--- config.mk ---
export PLATFORM = ihp-sg13g2
export DESIGN_NAME = uart_tx
export DESIGN_NICKNAME = d
export VERILOG_FILES = /design/src/rtl/uart_tx.sv
export SDC_FILE = /design/constraint.sdc
export NUM_CORES = 1
export LEC_CHECK = 0
export BUFFER_PORTS_ARGS = -buffer_cell sg13g2_buf_2
export CAP_MARGIN = 40
export CORE_MARGIN = 17
export CORE_UTILIZATION = 50
export CTS_CLUSTER_DIAMETER = 50
export DETAILED_ROUTE_END_ITERATION = 8
export PLACE_DENSITY = 0.8
export RECOVER_POWER = 25
export SYNTH_ARGS = -nofsm -noshare
export SYNTH_HDL_FRONTEND = slang
export SYNTH_SLANG_ARGS = --single-unit
--- constraint.sdc ---
create_clock -name clk -period 1.3 [get_ports clk]
set_input_delay 0.325 -clock clk [delete_from_list [all_inputs] [get_ports clk]]
set_output_delay 0.325 -clock clk [all_outputs]
set_load 0.01 [all_outputs]
--- src/rtl/uart_tx.sv ---
// uart_tx: FIFO-buffered UART transmitter. Bytes pushed into a small
// first-word-fall-through FIFO are framed (start, 5-8 data bits LSB first,
// optional parity, 1 or 2 stop bits) and shifted onto a registered serial
// line, one bit per strobe from an external baud generator.

module sync_fifo_fwft_with_clear #(
    parameter int WIDTH = 8,
    parameter int DEPTH = 16
) (
    input  logic                   clk,
    input  logic                   rst_n,
    input  logic                   clear,
    input  logic                   wr_en,
    input  logic [WIDTH-1:0]       wr_data,
    input  logic                   rd_en,
    output logic [WIDTH-1:0]       rd_data,
    output logic                   full,
    output logic                   empty,
    output logic [$clog2(DEPTH):0] level
);
    localparam int AW = (DEPTH > 1) ? $clog2(DEPTH) : 1;
    localparam int LW = $clog2(DEPTH) + 1;

    logic [WIDTH-1:0] mem [DEPTH];
    logic [AW-1:0]    wr_ptr_reg;
    logic [AW-1:0]    rd_ptr_reg;
    logic [LW-1:0]    level_reg;
    logic             wr_ok;
    logic             rd_ok;

    // Clear has priority over both ports so a flush never leaves stale data.
    assign wr_ok = wr_en && !full && !clear;
    assign rd_ok = rd_en && !empty && !clear;

    assign full    = (level_reg == LW'(DEPTH));
    assign empty   = (level_reg == '0);
    assign level   = level_reg;
    // Head is read combinationally so it is valid the cycle after it is written.
    assign rd_data = mem[rd_ptr_reg];

    function automatic logic [AW-1:0] ptr_inc(input logic [AW-1:0] ptr);
        return (ptr == AW'(DEPTH - 1)) ? '0 : ptr + AW'(1);
    endfunction

    // Storage array write port (no reset on data).
    always_ff @(posedge clk) begin
        if (wr_ok) begin
            mem[wr_ptr_reg] <= wr_data;
        end
    end

    // Pointers and occupancy; a simultaneous write and read leaves the level unchanged.
    always_ff @(posedge clk) begin
        if (!rst_n || clear) begin
            wr_ptr_reg <= '0;
            rd_ptr_reg <= '0;
            level_reg  <= '0;
        end else begin
            if (wr_ok) wr_ptr_reg <= ptr_inc(wr_ptr_reg);
            if (rd_ok) rd_ptr_reg <= ptr_inc(rd_ptr_reg);
            case ({wr_ok, rd_ok})
                2'b10:   level_reg <= level_reg + LW'(1);
                2'b01:   level_reg <= level_reg - LW'(1);
                default: level_reg <= level_reg;
            endcase
        end
    end
endmodule

module uart_tx #(
    parameter int FIFO_DEPTH = 16
) (
    input  logic       clk,
    input  logic       rst_n,
    input  logic       i_parity,
    input  logic [1:0] i_data_bits,
    input  logic       i_stop_bits,
    input  logic       i_use_parity,
    input  logic [2:0] i_threshold_value,
    output logic       o_threshold,
    input  logic       i_fifo_clear,
    input  logic       i_fifo_wr_en,
    input  logic [7:0] i_fifo_wr_data,
    output logic       o_fifo_full,
    output logic       o_fifo_empty,
    input  logic       i_tx_strb,
    output logic       o_tx_strb_en,
    output logic       o_uart_tx,
    output logic       o_busy,
    output logic       o_overflow_error
);
    localparam int LW = $clog2(FIFO_DEPTH) + 1;

    typedef enum logic [2:0] {
        IDLE, LOAD, START, DATA, PARITY, STOP0, STOP1, DONE
    } state_t;

    state_t        state_reg, state_next;
    logic [7:0]    shift_reg;
    logic [2:0]    bit_cnt_reg;
    logic          parity_reg;
    logic [1:0]    data_bits_reg;
    logic          use_parity_reg;
    logic          stop2_reg;
    logic          tx_reg, tx_next;
    logic          overflow_reg;
    logic          threshold_reg;
    logic          fifo_rd;
    logic [7:0]    fifo_rd_data;
    logic [LW-1:0] fifo_level;
    logic          wr_accept;
    logic          have_data;
    logic          last_bit;
    logic [4:0]    thr_level;

    sync_fifo_fwft_with_clear #(
        .WIDTH (8),
        .DEPTH (FIFO_DEPTH)
    ) u_fifo (
        .clk     (clk),
        .rst_n   (rst_n),
        .clear   (i_fifo_clear),
        .wr_en   (i_fifo_wr_en),
        .wr_data (i_fifo_wr_data),
        .rd_en   (fifo_rd),
        .rd_data (fifo_rd_data),
        .full    (o_fifo_full),
        .empty   (o_fifo_empty),
        .level   (fifo_level)
    );

    // A byte accepted this cycle is already the FIFO head next cycle, so the
    // FSM may head for LOAD on the write itself; a clear cancels both.
    assign wr_accept = i_fifo_wr_en && !o_fifo_full && !i_fifo_clear;
    assign have_data = !i_fifo_clear && (!o_fifo_empty || wr_accept);
    assign last_bit  = (bit_cnt_reg == (3'd4 + {1'b0, data_bits_reg}));

    // State register.
    always_ff @(posedge clk) begin
        if (!rst_n) state_reg <= IDLE;
        else        state_reg <= state_next;
    end

    // Next-state logic; strobes only advance the bit-timed states.
    always_comb begin
        state_next = state_reg;
        case (state_reg)
            IDLE:    if (have_data) state_next = LOAD;
            LOAD:    state_next = START;
            START:   if (i_tx_strb) state_next = DATA;
            DATA:    if (i_tx_strb && last_bit) state_next = use_parity_reg ? PARITY : STOP0;
            PARITY:  if (i_tx_strb) state_next = STOP0;
            STOP0:   if (i_tx_strb) state_next = stop2_reg ? STOP1 : DONE;
            STOP1:   if (i_tx_strb) state_next = DONE;
            DONE:    state_next = have_data ? LOAD : IDLE;
            default: state_next = IDLE;
        endcase
    end

    // Output decode from the current state.
    always_comb begin
        tx_next      = 1'b1;
        o_tx_strb_en = 1'b0;
        fifo_rd      = 1'b0;
        o_busy       = (state_reg != IDLE);
        case (state_reg)
            LOAD:    fifo_rd = 1'b1;
            START:   begin tx_next = 1'b0;         o_tx_strb_en = 1'b1; end
            DATA:    begin tx_next = shift_reg[0]; o_tx_strb_en = 1'b1; end
            PARITY:  begin tx_next = parity_reg;   o_tx_strb_en = 1'b1; end
            STOP0:   o_tx_strb_en = 1'b1;
            STOP1:   o_tx_strb_en = 1'b1;
            default: ;
        endcase
    end

    // Frame datapath: capture byte and framing config at LOAD, shift on strobes.
    always_ff @(posedge clk) begin
        if (!rst_n) begin
            shift_reg      <= '0;
            bit_cnt_reg    <= '0;
            parity_reg     <= 1'b0;
            data_bits_reg  <= '0;
            use_parity_reg <= 1'b0;
            stop2_reg      <= 1'b0;
        end else if (state_reg == LOAD) begin
            shift_reg      <= fifo_rd_data;
            bit_cnt_reg    <= '0;
            parity_reg     <= i_parity;
            data_bits_reg  <= i_data_bits;
            use_parity_reg <= i_use_parity;
            stop2_reg      <= i_stop_bits;
        end else if (state_reg == DATA && i_tx_strb) begin
            shift_reg   <= {1'b0, shift_reg[7:1]};
            bit_cnt_reg <= bit_cnt_reg + 3'd1;
            parity_reg  <= parity_reg ^ shift_reg[0];
        end
    end

    // Empty-threshold level select.
    always_comb begin
        thr_level = 5'd0;
        case (i_threshold_value)
            3'd0: thr_level = 5'd0;
            3'd1: thr_level = 5'd1;
            3'd2: thr_level = 5'd2;
            3'd3: thr_level = 5'd4;
            3'd4: thr_level = 5'd8;
            3'd5: thr_level = 5'd10;
            3'd6: thr_level = 5'd12;
            3'd7: thr_level = 5'd14;
            default: thr_level = 5'd0;
        endcase
    end

    // Registered line, overflow pulse and threshold flag.
    always_ff @(posedge clk) begin
        if (!rst_n) begin
            tx_reg        <= 1'b1;
            overflow_reg  <= 1'b0;
            threshold_reg <= 1'b0;
        end else begin
            tx_reg        <= tx_next;
            overflow_reg  <= i_fifo_wr_en && o_fifo_full;
            threshold_reg <= (5'(fifo_level) <= thr_level);
        end
    end

    assign o_uart_tx        = tx_reg;
    assign o_overflow_error = overflow_reg;
    assign o_threshold      = threshold_reg;
endmodule

--- ihp-sg13g2_excerpts/config.mk ---
# Excerpt of ihp-sg13g2/config.mk
# A value set with ?= is a default, which the design's own settings replace.
export DONT_USE_CELLS += \
sg13g2_lgcp_1 \
sg13g2_sighold \
sg13g2_slgcp_1 \
sg13g2_dfrbp_2
export IO_PLACER_V ?= Metal2
export IO_PLACER_H ?= Metal3
export CORE_MARGIN ?= 17.5
export PLACE_DENSITY ?= 0.65
export MIN_ROUTING_LAYER    ?= Metal2
export MAX_ROUTING_LAYER    ?= Metal5
--- ihp-sg13g2_excerpts/tech.lef ---
# Excerpt of ihp-sg13g2/lef/sg13g2_tech.lef
LAYER Metal2
  TYPE ROUTING ;
  DIRECTION VERTICAL ;
  PITCH 0.48 ;
  WIDTH 0.20 ;
END Metal2
LAYER Metal3
  TYPE ROUTING ;
  DIRECTION HORIZONTAL ;
  PITCH 0.42 ;
  WIDTH 0.20 ;
END Metal3
LAYER Metal4
  TYPE ROUTING ;
  DIRECTION VERTICAL ;
  PITCH 0.48 ;
  WIDTH 0.20 ;
END Metal4
LAYER Metal5
  TYPE ROUTING ;
  DIRECTION HORIZONTAL ;
  PITCH 0.42 ;
  WIDTH 0.20 ;
END Metal5
# Excerpt of ihp-sg13g2/lef/sg13g2_stdcell.lef
SITE CoreSite
  CLASS CORE ;
  SIZE 0.48 BY 3.78 ;
END CoreSite
--- ihp-sg13g2_excerpts/setRC.tcl ---
# Excerpt of ihp-sg13g2/setRC.tcl
# Resistance in kohm and capacitance in pF, per um of wire. Final timing uses extracted values instead.
set_layer_rc -layer Metal2 -resistance 2.53519E-03 -capacitance 1.69121E-04
set_layer_rc -layer Metal3 -resistance 1.54329E-03 -capacitance 1.82832E-04
set_layer_rc -layer Metal4 -resistance 6.31424E-04 -capacitance 1.66454E-04
set_layer_rc -layer Metal5 -resistance 6.84051E-04 -capacitance 8.57431E-05
set_wire_rc -signal -resistance 2.07259E-03 -capacitance 1.73072E-04
set_wire_rc -clock -resistance 2.48603E-03 -capacitance 1.44812E-04
--- ihp-sg13g2_excerpts/cells.lib ---
/* Excerpt of the cell library that the flow read, with its values unchanged. It holds, for a
   selection of cell families, the type with the most instances after synthesis of the first run. It
   also covers part of the worst setup path after layout of the first run. Delay tables are given
   for some arcs of that path, cut to the rows and columns near its slews and loads. Further tables
   are examples, with their first few index points only. Everything else is left out. */
/* ihp-sg13g2/lib/sg13g2_stdcell_typ_1p20V_25C.lib */
library (sg13g2_stdcell_typ_1p20V_25C) {
  delay_model : table_lookup;
  capacitive_load_unit (1,pf);
  leakage_power_unit : "1pW";
  time_unit : "1ns";
  voltage_unit : "1V";
  nom_temperature : 25;
  nom_voltage : 1.2;
  operating_conditions (sg13g2_stdcell_typ_1p20V_25C) {
    process : 1;
    temperature : 25;
    voltage : 1.2;
  }
  lu_table_template (TIMING_DELAY_7x7ds1) {
    variable_1 : input_net_transition;
    variable_2 : total_output_net_capacitance;
  }
  power_lut_template (passive_POWER_7x1ds1) {
    variable_1 : input_transition_time;
  }
  cell (sg13g2_buf_1) {
    area : 7.2576;
    cell_leakage_power : 110.317;
    pin (X) {
      direction : "output";
      function : "A";
      max_capacitance : 0.3;
    }
    pin (A) {
      direction : "input";
      capacitance : 0.00226339;
    }
  }
  cell (sg13g2_buf_2) {
    area : 9.072;
    pin (X) {
      direction : "output";
      function : "A";
      max_capacitance : 0.6;
      timing () {
        related_pin : "A";
        timing_sense : positive_unate;
        timing_type : combinational;
        cell_fall (TIMING_DELAY_7x7ds1) {
          index_1 ("0.0186, 0.0966");
          index_2 ("0.001, 0.0468");
          values ( \
            "0.0610477, 0.122568", \
            "0.0973287, 0.160149" \
          );
        }
      }
    }
    pin (A) {
      direction : "input";
      capacitance : 0.00261926;
    }
  }
  cell (sg13g2_buf_8) {
    area : 23.5872;
    pin (X) {
      direction : "output";
      function : "A";
      max_capacitance : 2.4;
      timing () {
        related_pin : "A";
        timing_sense : positive_unate;
        timing_type : combinational;
        cell_rise (TIMING_DELAY_7x7ds1) {
          index_1 ("0.0186, 0.0966");
          index_2 ("0.001, 0.1872, 0.312");
          values ( \
            "0.0558704, 0.128711, 0.172578", \
            "0.0936785, 0.167695, 0.211413" \
          );
        }
      }
    }
    pin (A) {
      direction : "input";
      capacitance : 0.00856578;
    }
  }
  cell (sg13g2_dfrbpq_1) {
    area : 48.9888;
    cell_leakage_power : 510.516;
    pin (Q) {
      direction : "output";
      function : "IQ";
      max_capacitance : 0.3;
    }
    pin (CLK) {
      direction : "input";
      capacitance : 0.00276968;
      internal_power () {
        rise_power (passive_POWER_7x1ds1) {
          index_1 ("0.0186, 0.0966, 0.174");
          values ( \
            "0.0110468, 0.0106605, 0.0106869" \
          );
        }
      }
    }
    pin (D) {
      direction : "input";
      capacitance : 0.00141962;
    }
    pin (RESET_B) {
      direction : "input";
      capacitance : 0.00508666;
    }
    ff (IQ,IQN) {
      clear : "RESET_B'";
      clocked_on : "CLK";
      next_state : "D";
    }
  }
  cell (sg13g2_dfrbpq_2) {
    area : 50.8032;
    pin (Q) {
      direction : "output";
      function : "IQ";
      max_capacitance : 0.6;
      timing () {
        related_pin : "CLK";
        timing_sense : non_unate;
        timing_type : rising_edge;
        cell_fall (TIMING_DELAY_7x7ds1) {
          index_1 ("0.0186, 0.0966, 0.174");
          index_2 ("0.001, 0.0468");
          values ( \
            "0.166796, 0.229169", \
            "0.204373, 0.266674", \
            "0.229688, 0.291984" \
          );
        }
      }
    }
    pin (CLK) {
      direction : "input";
      capacitance : 0.00277906;
    }
    pin (D) {
      direction : "input";
      capacitance : 0.00142328;
    }
    pin (RESET_B) {
      direction : "input";
      capacitance : 0.00513072;
    }
    ff (IQ,IQN) {
      clear : "RESET_B'";
      clocked_on : "CLK";
      next_state : "D";
    }
  }
  cell (sg13g2_inv_4) {
    area : 10.8864;
    pin (Y) {
      direction : "output";
      function : "!(A)";
      max_capacitance : 1.2;
      timing () {
        related_pin : "A";
        timing_sense : negative_unate;
        timing_type : combinational;
        cell_rise (TIMING_DELAY_7x7ds1) {
          index_1 ("0.0186, 0.0966");
          index_2 ("0.001, 0.0936");
          values ( \
            "0.01671, 0.0844096", \
            "0.031066, 0.126824" \
          );
        }
      }
    }
    pin (A) {
      direction : "input";
      capacitance : 0.0112211;
    }
  }
  cell (sg13g2_mux2_1) {
    area : 18.144;
    cell_leakage_power : 246.339;
    pin (X) {
      direction : "output";
      function : "(!S*A0)+(S*A1)";
      max_capacitance : 0.3;
    }
    pin (A0) {
      direction : "input";
      capacitance : 0.00278055;
    }
    pin (A1) {
      direction : "input";
      capacitance : 0.00288461;
    }
    pin (S) {
      direction : "input";
      capacitance : 0.00505031;
    }
  }
  cell (sg13g2_nand2_1) {
    area : 7.2576;
    cell_leakage_power : 81.2456;
    pin (Y) {
      direction : "output";
      function : "!(A*B)";
      max_capacitance : 0.3;
    }
    pin (A) {
      direction : "input";
      capacitance : 0.00288593;
    }
    pin (B) {
      direction : "input";
      capacitance : 0.00297812;
    }
  }
  cell (sg13g2_nand2_2) {
    area : 10.8864;
    pin (Y) {
      direction : "output";
      function : "!(A*B)";
      max_capacitance : 0.6;
      timing () {
        related_pin : "B";
        timing_sense : negative_unate;
        timing_type : combinational;
        cell_fall (TIMING_DELAY_7x7ds1) {
          index_1 ("0.0186, 0.0966, 0.174");
          index_2 ("0.001, 0.0468");
          values ( \
            "0.0335398, 0.133185", \
            "0.0573555, 0.170153", \
            "0.0707263, 0.201703" \
          );
        }
      }
    }
    pin (A) {
      direction : "input";
      capacitance : 0.00559162;
    }
    pin (B) {
      direction : "input";
      capacitance : 0.00571313;
    }
  }
  cell (sg13g2_nor2_1) {
    area : 7.2576;
    cell_leakage_power : 82.9235;
    pin (Y) {
      direction : "output";
      function : "!(A+B)";
      max_capacitance : 0.3;
    }
    pin (A) {
      direction : "input";
      capacitance : 0.00304068;
    }
    pin (B) {
      direction : "input";
      capacitance : 0.00291906;
    }
  }
  cell (sg13g2_nor4_2) {
    area : 21.7728;
    pin (Y) {
      direction : "output";
      function : "!(A+B+C+D)";
      max_capacitance : 0.6;
      timing () {
        related_pin : "A";
        timing_sense : negative_unate;
        timing_type : combinational;
        cell_rise (TIMING_DELAY_7x7ds1) {
          index_1 ("0.0186, 0.0966");
          index_2 ("0.001, 0.0468");
          values ( \
            "0.111204, 0.386114", \
            "0.13666, 0.41212" \
          );
        }
      }
    }
    pin (A) {
      direction : "input";
      capacitance : 0.00575888;
    }
    pin (B) {
      direction : "input";
      capacitance : 0.00571716;
    }
    pin (C) {
      direction : "input";
      capacitance : 0.00567206;
    }
    pin (D) {
      direction : "input";
      capacitance : 0.00553397;
    }
  }
}
The excerpt's cells in the synthesized netlist of the first run:

Instances and area
* dfrbpq_1: number 167, area 8181.1 sq um
* mux2_1: number 137, area 2485.7 sq um
* nor2_1: number 46, area 333.8 sq um
* buf_1: number 31, area 225.0 sq um
* nand2_1: number 27, area 196.0 sq um
* buf_2: number 15, area 136.1 sq um
* buf_8: number 3, area 70.8 sq um
* nor4_2: number 2, area 43.5 sq um
* inv_4: number 1, area 10.9 sq um
* nand2_2: number 1, area 10.9 sq um
* types not in the excerpt (24): number 174, area 2897.5 sq um
* all cells: number 604, area 14591.3 sq um

Cell delays on the worst setup path of the routed design of the first run:

Extracted parasitics: loads include the wires, and delays are computed at the effective capacitance, not at the whole load.

* kind: reg2out
* clock arrival at the launching flip-flop: 0.3663 ns

Arc by arc
* dfrbpq_2: arc CLK -> Q, transitions rise -> fall, wire delay to the input 0.0000 ns, slew at the input 0.0256 ns, fanout 2, output load 0.0101 pF, cell delay 0.1825 ns
* nor4_2: arc A -> Y, transitions fall -> rise, wire delay to the input 0.0001 ns, slew at the input 0.0292 ns, fanout 2, output load 0.0102 pF, cell delay 0.1700 ns
* nand2_2: arc B -> Y, transitions rise -> fall, wire delay to the input 0.0000 ns, slew at the input 0.1480 ns, fanout 4, output load 0.0205 pF, cell delay 0.1191 ns
* buf_2: arc A -> X, transitions fall -> fall, wire delay to the input 0.0003 ns, slew at the input 0.0832 ns, fanout 1, output load 0.0156 pF, cell delay 0.1110 ns
* inv_4: arc A -> Y, transitions fall -> rise, wire delay to the input 0.0003 ns, slew at the input 0.0375 ns, fanout 3, output load 0.0242 pF, cell delay 0.0386 ns
* buf_8: arc A -> X, transitions rise -> rise, wire delay to the input 0.0006 ns, slew at the input 0.0342 ns, fanout 1, output load 0.0179 pF, cell delay 0.0700 ns

* data arrival time: 1.0592 ns
* required time: 0.9750 ns
* setup slack: -0.0842 ns

==> impl_metrics.toml, run 1 <==
[sta]
worst_slack_ns = -0.08417
setup_violations = 20
rsz0062_at_grt = "true"
worst_pin_slew_ns = 0.3076
fmax_mhz = 722.5
drv_slew = 0
min_period_ns = 1.384
min_period_over_period_pct = 106.5
drv_fanout = 1
timing.final.hold_violations = 0
whs_ns = 0.1351
tns_ns = -0.6870
slew-limit-headroom_pct = 87.73
fin_worst_skew_ns = 0.005322

[placed_design]
hpwlAfterDp_mm = 18.69
dp_slack_ns = -0.1402
io_buffers = 27
gp_congestion = 0.4458
dpl.cell_count = 819

[final_layout]
largest_reg_flops = 128
nets = 919
stdcell_count = 903
drive_above_1_share_pct = 16.28
diodes = 0
nFillCells = 1241
multi_input_comb_area_um2 = 5801
seqCellArea_um2 = 8192
area_growth_pct = 25.48
final_util_pct = 64.60

[logic_synthesis]
synth_most_common_cell = "dfrbpq_1"
synthCells = 604
synth_area_um2 = 14590
ys_top_cells_by_count = "dfrbpq_1 (167), mux2_1 (137), nor2_1 (46)"
syn_area_per_cell_um2 = 24.16
ys_seq_area_share_pct = 56.07
ys_warn_count = 1
synth.distinct_cells = 34
synth_ff_type = "dfrbpq_1"
yosys.area.top_type_share_pct = 56.07
synth.area.top_cells = "dfrbpq_1 (56%), mux2_1 (17%), mux4_1 (10%), nor2_1 (2.3%), buf_1 (1.5%)"
ys_ff_latch = 167
synth_top_cell_by_area = "dfrbpq_1"

[clock_network]
ctsHoldBuffers = 0
cts.clk_slew.worst_paths_ns = 0.03
cts_root_buf = "buf_8"
clock_latency_ns = 0.37
cts_tree = "done"
cts_buffer_depth = 3
htree_levels = 5
clkSinkCount = 167
numCtsBuffers = 49

[drt]
drc_errors = 0
vias = 5453
via_per_inst = 6.039
wl_metal3_mm = 11.04
drt-metal2-wl_mm = 14.89
initialDrtViolationCount = 360
drt-total-wl_mm = 27.10
drtPass1Iterations = 5
drtAntennaViolNets = 0
wire_per_inst_um = 30.01
routed-wl-metal4_mm = 1.161

[critical_path]
endpoint = "o_fifo_full"
startpoint = "u_fifo.level[2]$_SDFFE_PP0P_"
r2r_slack_ns = -0.08
setup.worst_path.end_class = "primary output"
critPathKind = "flop to primary output"
path_max_fanout = 4
cp_data_arrival_time_ns = 1.06
required_ns = 0.98
timing.rr.end = "o_overflow_error$_SDFF_PN0_"
worst-r2r-cell-count = 13
regToRegStartpoint = "u_fifo.level[2]$_SDFFE_PP0P_"
startpoint_type = "flop"

[power]
cellLeakagePower_nw = 771.0
p_per_area_nw_per_um2 = 737.4
ir_worst_vdd_mv = 12.61

[global_route]
grt_antenna_before_repair = 0
grt_max_degree = 17
grt_overflow = 0
grtUsageTotal_pct = 8.574
grt_pass1_vias = 5707
grt_first_pass_wirelength_mm = 41.18

[die]
core.rowCount = 44
core_area_um2 = 28340
chipWidth_um = 204.8
io_pins = 28
initial_core_util_pct = 51.49
die_y_um = 204.8
die_area_um2 = 41960
taps = 0

[worst_hold_path]
hold_class = "primary input to flop"

[status]
status = "finished, violations left"
violations = "fanout limit, setup timing"

[run]
drv_cap = 0
worst min-delay path by stage:
stage,slack (ns),start,to,depth (start not counted)
after detailed placement,0.30,stop2_reg$_SDFFE_PN0P_,stop2_reg$_SDFFE_PN0P_,2
final,0.14,i_stop_bits,stop2_reg$_SDFFE_PN0P_,3
after global placement,0.29,stop2_reg$_SDFFE_PN0P_,stop2_reg$_SDFFE_PN0P_,2
after CTS,0.12,i_stop_bits,stop2_reg$_SDFFE_PN0P_,3
after global routing,0.12,i_stop_bits,stop2_reg$_SDFFE_PN0P_,3
after floorplan,0.28,stop2_reg$_SDFFE_PN0P_,stop2_reg$_SDFFE_PN0P_,2
worst max-delay path, cell delays in order (launching register included):
cell	delay (ns)
dfrbpq_2	0.18
nor4_2	0.17
nand2_2	0.12
buf_2	0.11
inv_4	0.04
buf_8	0.07
cells by family (layout without fill, tap and decap cells):
kind of cell           after synthesis  after routing  synth area share [%]
AND/OR/NAND/NOR                    122            122                 7.175
multiplexers                       177            177                 27.48
flip-flops                         167            167                 56.07
other                                1            167               0.04974
AO/OA/AOI/OAI                       43             43                 2.747
buffers and inverters               77            210                 4.787
XOR/XNOR                            17             17                 1.691
final cells by class:
cell class / count / area share (%)
repair buffers: 138 / 8.027
clock buffers: 49 / 8.215
clock inverters: 7 / 0.2081
multi-input cells: 359 / 31.68
tie cells: 167 / 6.620
flip-flops and latches: 167 / 44.74
inverters: 16 / 0.5054
stage by stage:
| step | total power [mW] | instance area [um^2] |
|---|---|---|
| final | 13.50 | 18310 |
| after global routing | 13.85 | 18310 |
| after CTS | 13.45 | 18030 |
| after detailed placement | 8.082 | 16330 |
| after global placement | 8.043 | 16330 |
| after floorplan | 7.878 | 15800 |
what timing repair did:
action	CTS	global route
endpoints found under the hold margin	0	0
setup endpoints to repair	13	54
gates resized for setup	14	29
pin swaps	2	5
setup buffers	14	14
power breakdown:
| group | switching (mW) | internal (mW) |
|---|---|---|
| combinational | 0.384 | 0.376 |
| clock | 1.72 | 3.66 |
| sequential | 0.0917 | 7.26 |
layer usage:
metal   GRT usage, %  vias up  share of wire, %
Metal5             0        -                 0
Metal4        0.1058        2               4.3
Metal3         12.95      174                41
Metal2         22.29     2517                55
Metal1             -     2760                 -
layout by cell type, fill, tap and decap left out, types with 2 or more instances in the layout:
cell      netlist  layout
buf_2          15      44
dfrbpq_1      167     161
mux4_1         40      40
tiehi           1     167
mux2_1        137     137
nand2_1        27      21
nand3_1        12      12
buf_8           3      55
inv_1          15      22
and2_1          5       5
buf_4          12       4
nor4_1          6       2
nor3_2          1       3
nor2_1         46      43
a21oi_1        19      19
a22oi_1         3       3
nand4_1         5       5
nand2_2         1       7
nand2b_1        3       2
xnor2_1        10      10
nor2_2          1       4
buf_16          0      16
o21ai_1        20      20
xor2_1          7       7
nor4_2          2       6
dfrbpq_2        0       6
buf_1          31      68
nor3_1          7       5
(Power assumes the default switching activity.)
==> run 2, diff against run 1 <==
==> config.mk (replaced) <==
export PLATFORM = ihp-sg13g2
export DESIGN_NAME = uart_tx
export DESIGN_NICKNAME = d
export VERILOG_FILES = /design/src/rtl/uart_tx.sv
export SDC_FILE = /design/constraint.sdc
export NUM_CORES = 1
export LEC_CHECK = 0
export CAP_MARGIN = 40
export CORE_MARGIN = 17
export CORE_UTILIZATION = 50
export CTS_CLUSTER_DIAMETER = 50
export DETAILED_ROUTE_END_ITERATION = 8
export DONT_BUFFER_PORTS = 1
export PLACE_DENSITY = 0.79
export RECOVER_POWER = 25
export SETUP_SLACK_MARGIN = 0.5
export SYNTH_ARGS = -nofsm -noshare
export SYNTH_HDL_FRONTEND = slang
export SYNTH_SLANG_ARGS = --single-unit
==> impl_metrics.toml, run 2 (synthesized netlist as in run 1, its figures left out) <==
[critical_path]
critical_path.top_delay_family = "simple AND/OR/NAND/NOR gates"
cp_data_arrival_time_ns = 1.60
worst-r2r-cell-count = 10
startpoint_type = "flop"
worst-path-buf-inv = 4
setup.worst_path.end_class = "flop"
crit_path_cell_trace = "nor4_2 -> nand2_2 -> inv_4 -> nor2_2 -> nand3_1 -> buf_4 -> buf_8 -> nor2_2 -> buf_8 -> mux2_1"
required_ns = 1.55
critPathKind = "flop to flop"
path_max_fanout = 8
r2r_slack_ns = -0.05
worst-path-stages = 10
critPathMaxStageDelay_ns = 0.20
critPathSlowestCell = "nor4_2"

[final_layout]
multi_input_comb_area_um2 = 6007
stdcell_count = 886
seqCellArea_um2 = 8208
nets = 902
diodes = 0
mostFrequentLayoutCells = "tiehi (167), dfrbpq_1 (152), mux2_1 (137)"
mostFrequentLayoutCell = "tiehi"
largest_reg_flops = 128
drive_above_1_share_pct = 22.57
nFillCells = 1204
area_growth_pct = 28.41
final_util_pct = 66.11

[drt]
drt-total-wl_mm = 27.58
drc_errors = 0
wire_per_inst_um = 31.13
vias = 5369
drtPass1Iterations = 4
initialDrtViolationCount = 310
via_per_inst = 6.060
drtAntennaViolNets = 0

[sta]
min_period_ns = 1.353
drv_slew = 0
whs_ns = 0.02499
worst_slack_ns = -0.05252
fin_worst_skew_ns = 0.005843
setup_violations = 49
slew-limit-headroom_pct = 88.40
fmax_mhz = 739.4
worst_pin_slew_ns = 0.2910
rsz0062_at_grt = "true"
timing.final.hold_violations = 0
drv_fanout = 1
min_period_over_period_pct = 104.0

[global_route]
grt_overflow = 0
grtUsageTotal_pct = 8.851
grt_max_degree = 17
grt_pass1_vias = 5609
grt_antenna_before_repair = 0
grt_first_pass_wirelength_mm = 41.68

[placed_design]
dp_slack_ns = 0.02300
dpl.cell_count = 760
io_buffers = 0
gp_congestion = 0.4433
hpwlAfterDp_mm = 17.16

[die]
chipWidth_um = 204.8
io_pins = 28
die_area_um2 = 41960
die_y_um = 204.8
taps = 0
initial_core_util_pct = 51.49
core.rowCount = 44
core_area_um2 = 28340

[power]
cellLeakagePower_nw = 760.6
finalPower_mw = 13.55
swShare_pct = 16.04
p_int_mw = 11.37
switching_power_mw = 2.172
pwr-share-seq_pct = 54.3
p_per_area_nw_per_um2 = 723.0
combPwrFrac_pct = 6.1
ir_worst_vdd_mv = 10.93
power_frac_clock_pct = 39.6

[clock_network]
htree_levels = 5
cts.clk_slew.worst_paths_ns = 0.03
cts_buffer_depth = 3
clkSinkCount = 167
numCtsBuffers = 49
cts_tree = "done"
cts_root_buf = "buf_8"
clock_latency_ns = 0.37

[status]
status = "finished, violations left"
violations = "fanout limit, setup timing"

[worst_hold_path]
whs_path_depth = 1
hold_class = "primary input to flop"

[run]
drv_cap = 0
run 2: cell count changes in the layout (fill, tap and decap cells not counted), sizes merged:
cell and change:
buf -17
run 2: timing repair:
item / CTS / global route
pin swaps: 37 / 32
setup buffers: 46 / 24
gates cloned: 0 / 0
hold buffers: 0 / 0
setup endpoints to repair: 173 / 174
gates resized for setup: 109 / 26
endpoints found under the hold margin: 0 / 0
run 2: cell type report:
| class | count | share of cell area, % |
|---|---|---|
| Clock buffer | 49 | 8.028 |
| Clock inverter | 7 | 0.2034 |
| Inverter | 16 | 0.6682 |
| Multi-Input combinational cell | 359 | 32.06 |
| Sequential cell | 167 | 43.81 |
| Tie cell | 167 | 6.468 |
| Timing Repair Buffer | 121 | 8.763 |
run 2: power groups by stage:
stage | clock network [mW] | logic [mW] | registers, mW
2_1_floorplan | 0 | 0.555 | 7.37
3_3_place_gp | 0 | 0.557 | 7.40
3_5_place_dp | 0 | 0.576 | 7.41
4_1_cts | 5.40 | 0.720 | 7.36
5_1_grt | 5.65 | 0.891 | 7.37
6_report | 5.36 | 0.824 | 7.36
run 2: metal layers:
layer | up-vias | routed length, um | track usage [%]
Metal5 | - | 0 | 0
Metal4 | 0 | 1067 | 0.2644
Metal3 | 149 | 11170 | 12.83
Metal2 | 2508 | 15350 | 23.54
Metal1 | 2712 | - | -
run 2: through the flow:
stage | TNS, ns | cell area (um^2)
2_1_floorplan | 0 | 16120
4_1_cts | -0.02428 | 18380
5_1_grt | -9.000 | 18740
3_3_place_gp | 0 | 15920
3_5_place_dp | 0 | 15920
6_report | -1.206 | 18740
run 2: worst paths after layout:
path / to / start
worst max-delay path: u_fifo.mem[13][2]$_DFFE_PP_ / u_fifo.level[3]$_SDFFE_PP0P_
worst min-delay path: o_uart_tx$_SDFF_PN1_ / rst_n
worst max register to register: u_fifo.mem[13][2]$_DFFE_PP_ / u_fifo.level[3]$_SDFFE_PP0P_
worst min register to register: u_fifo.mem[6][0]$_DFFE_PP_ / u_fifo.mem[6][0]$_DFFE_PP_
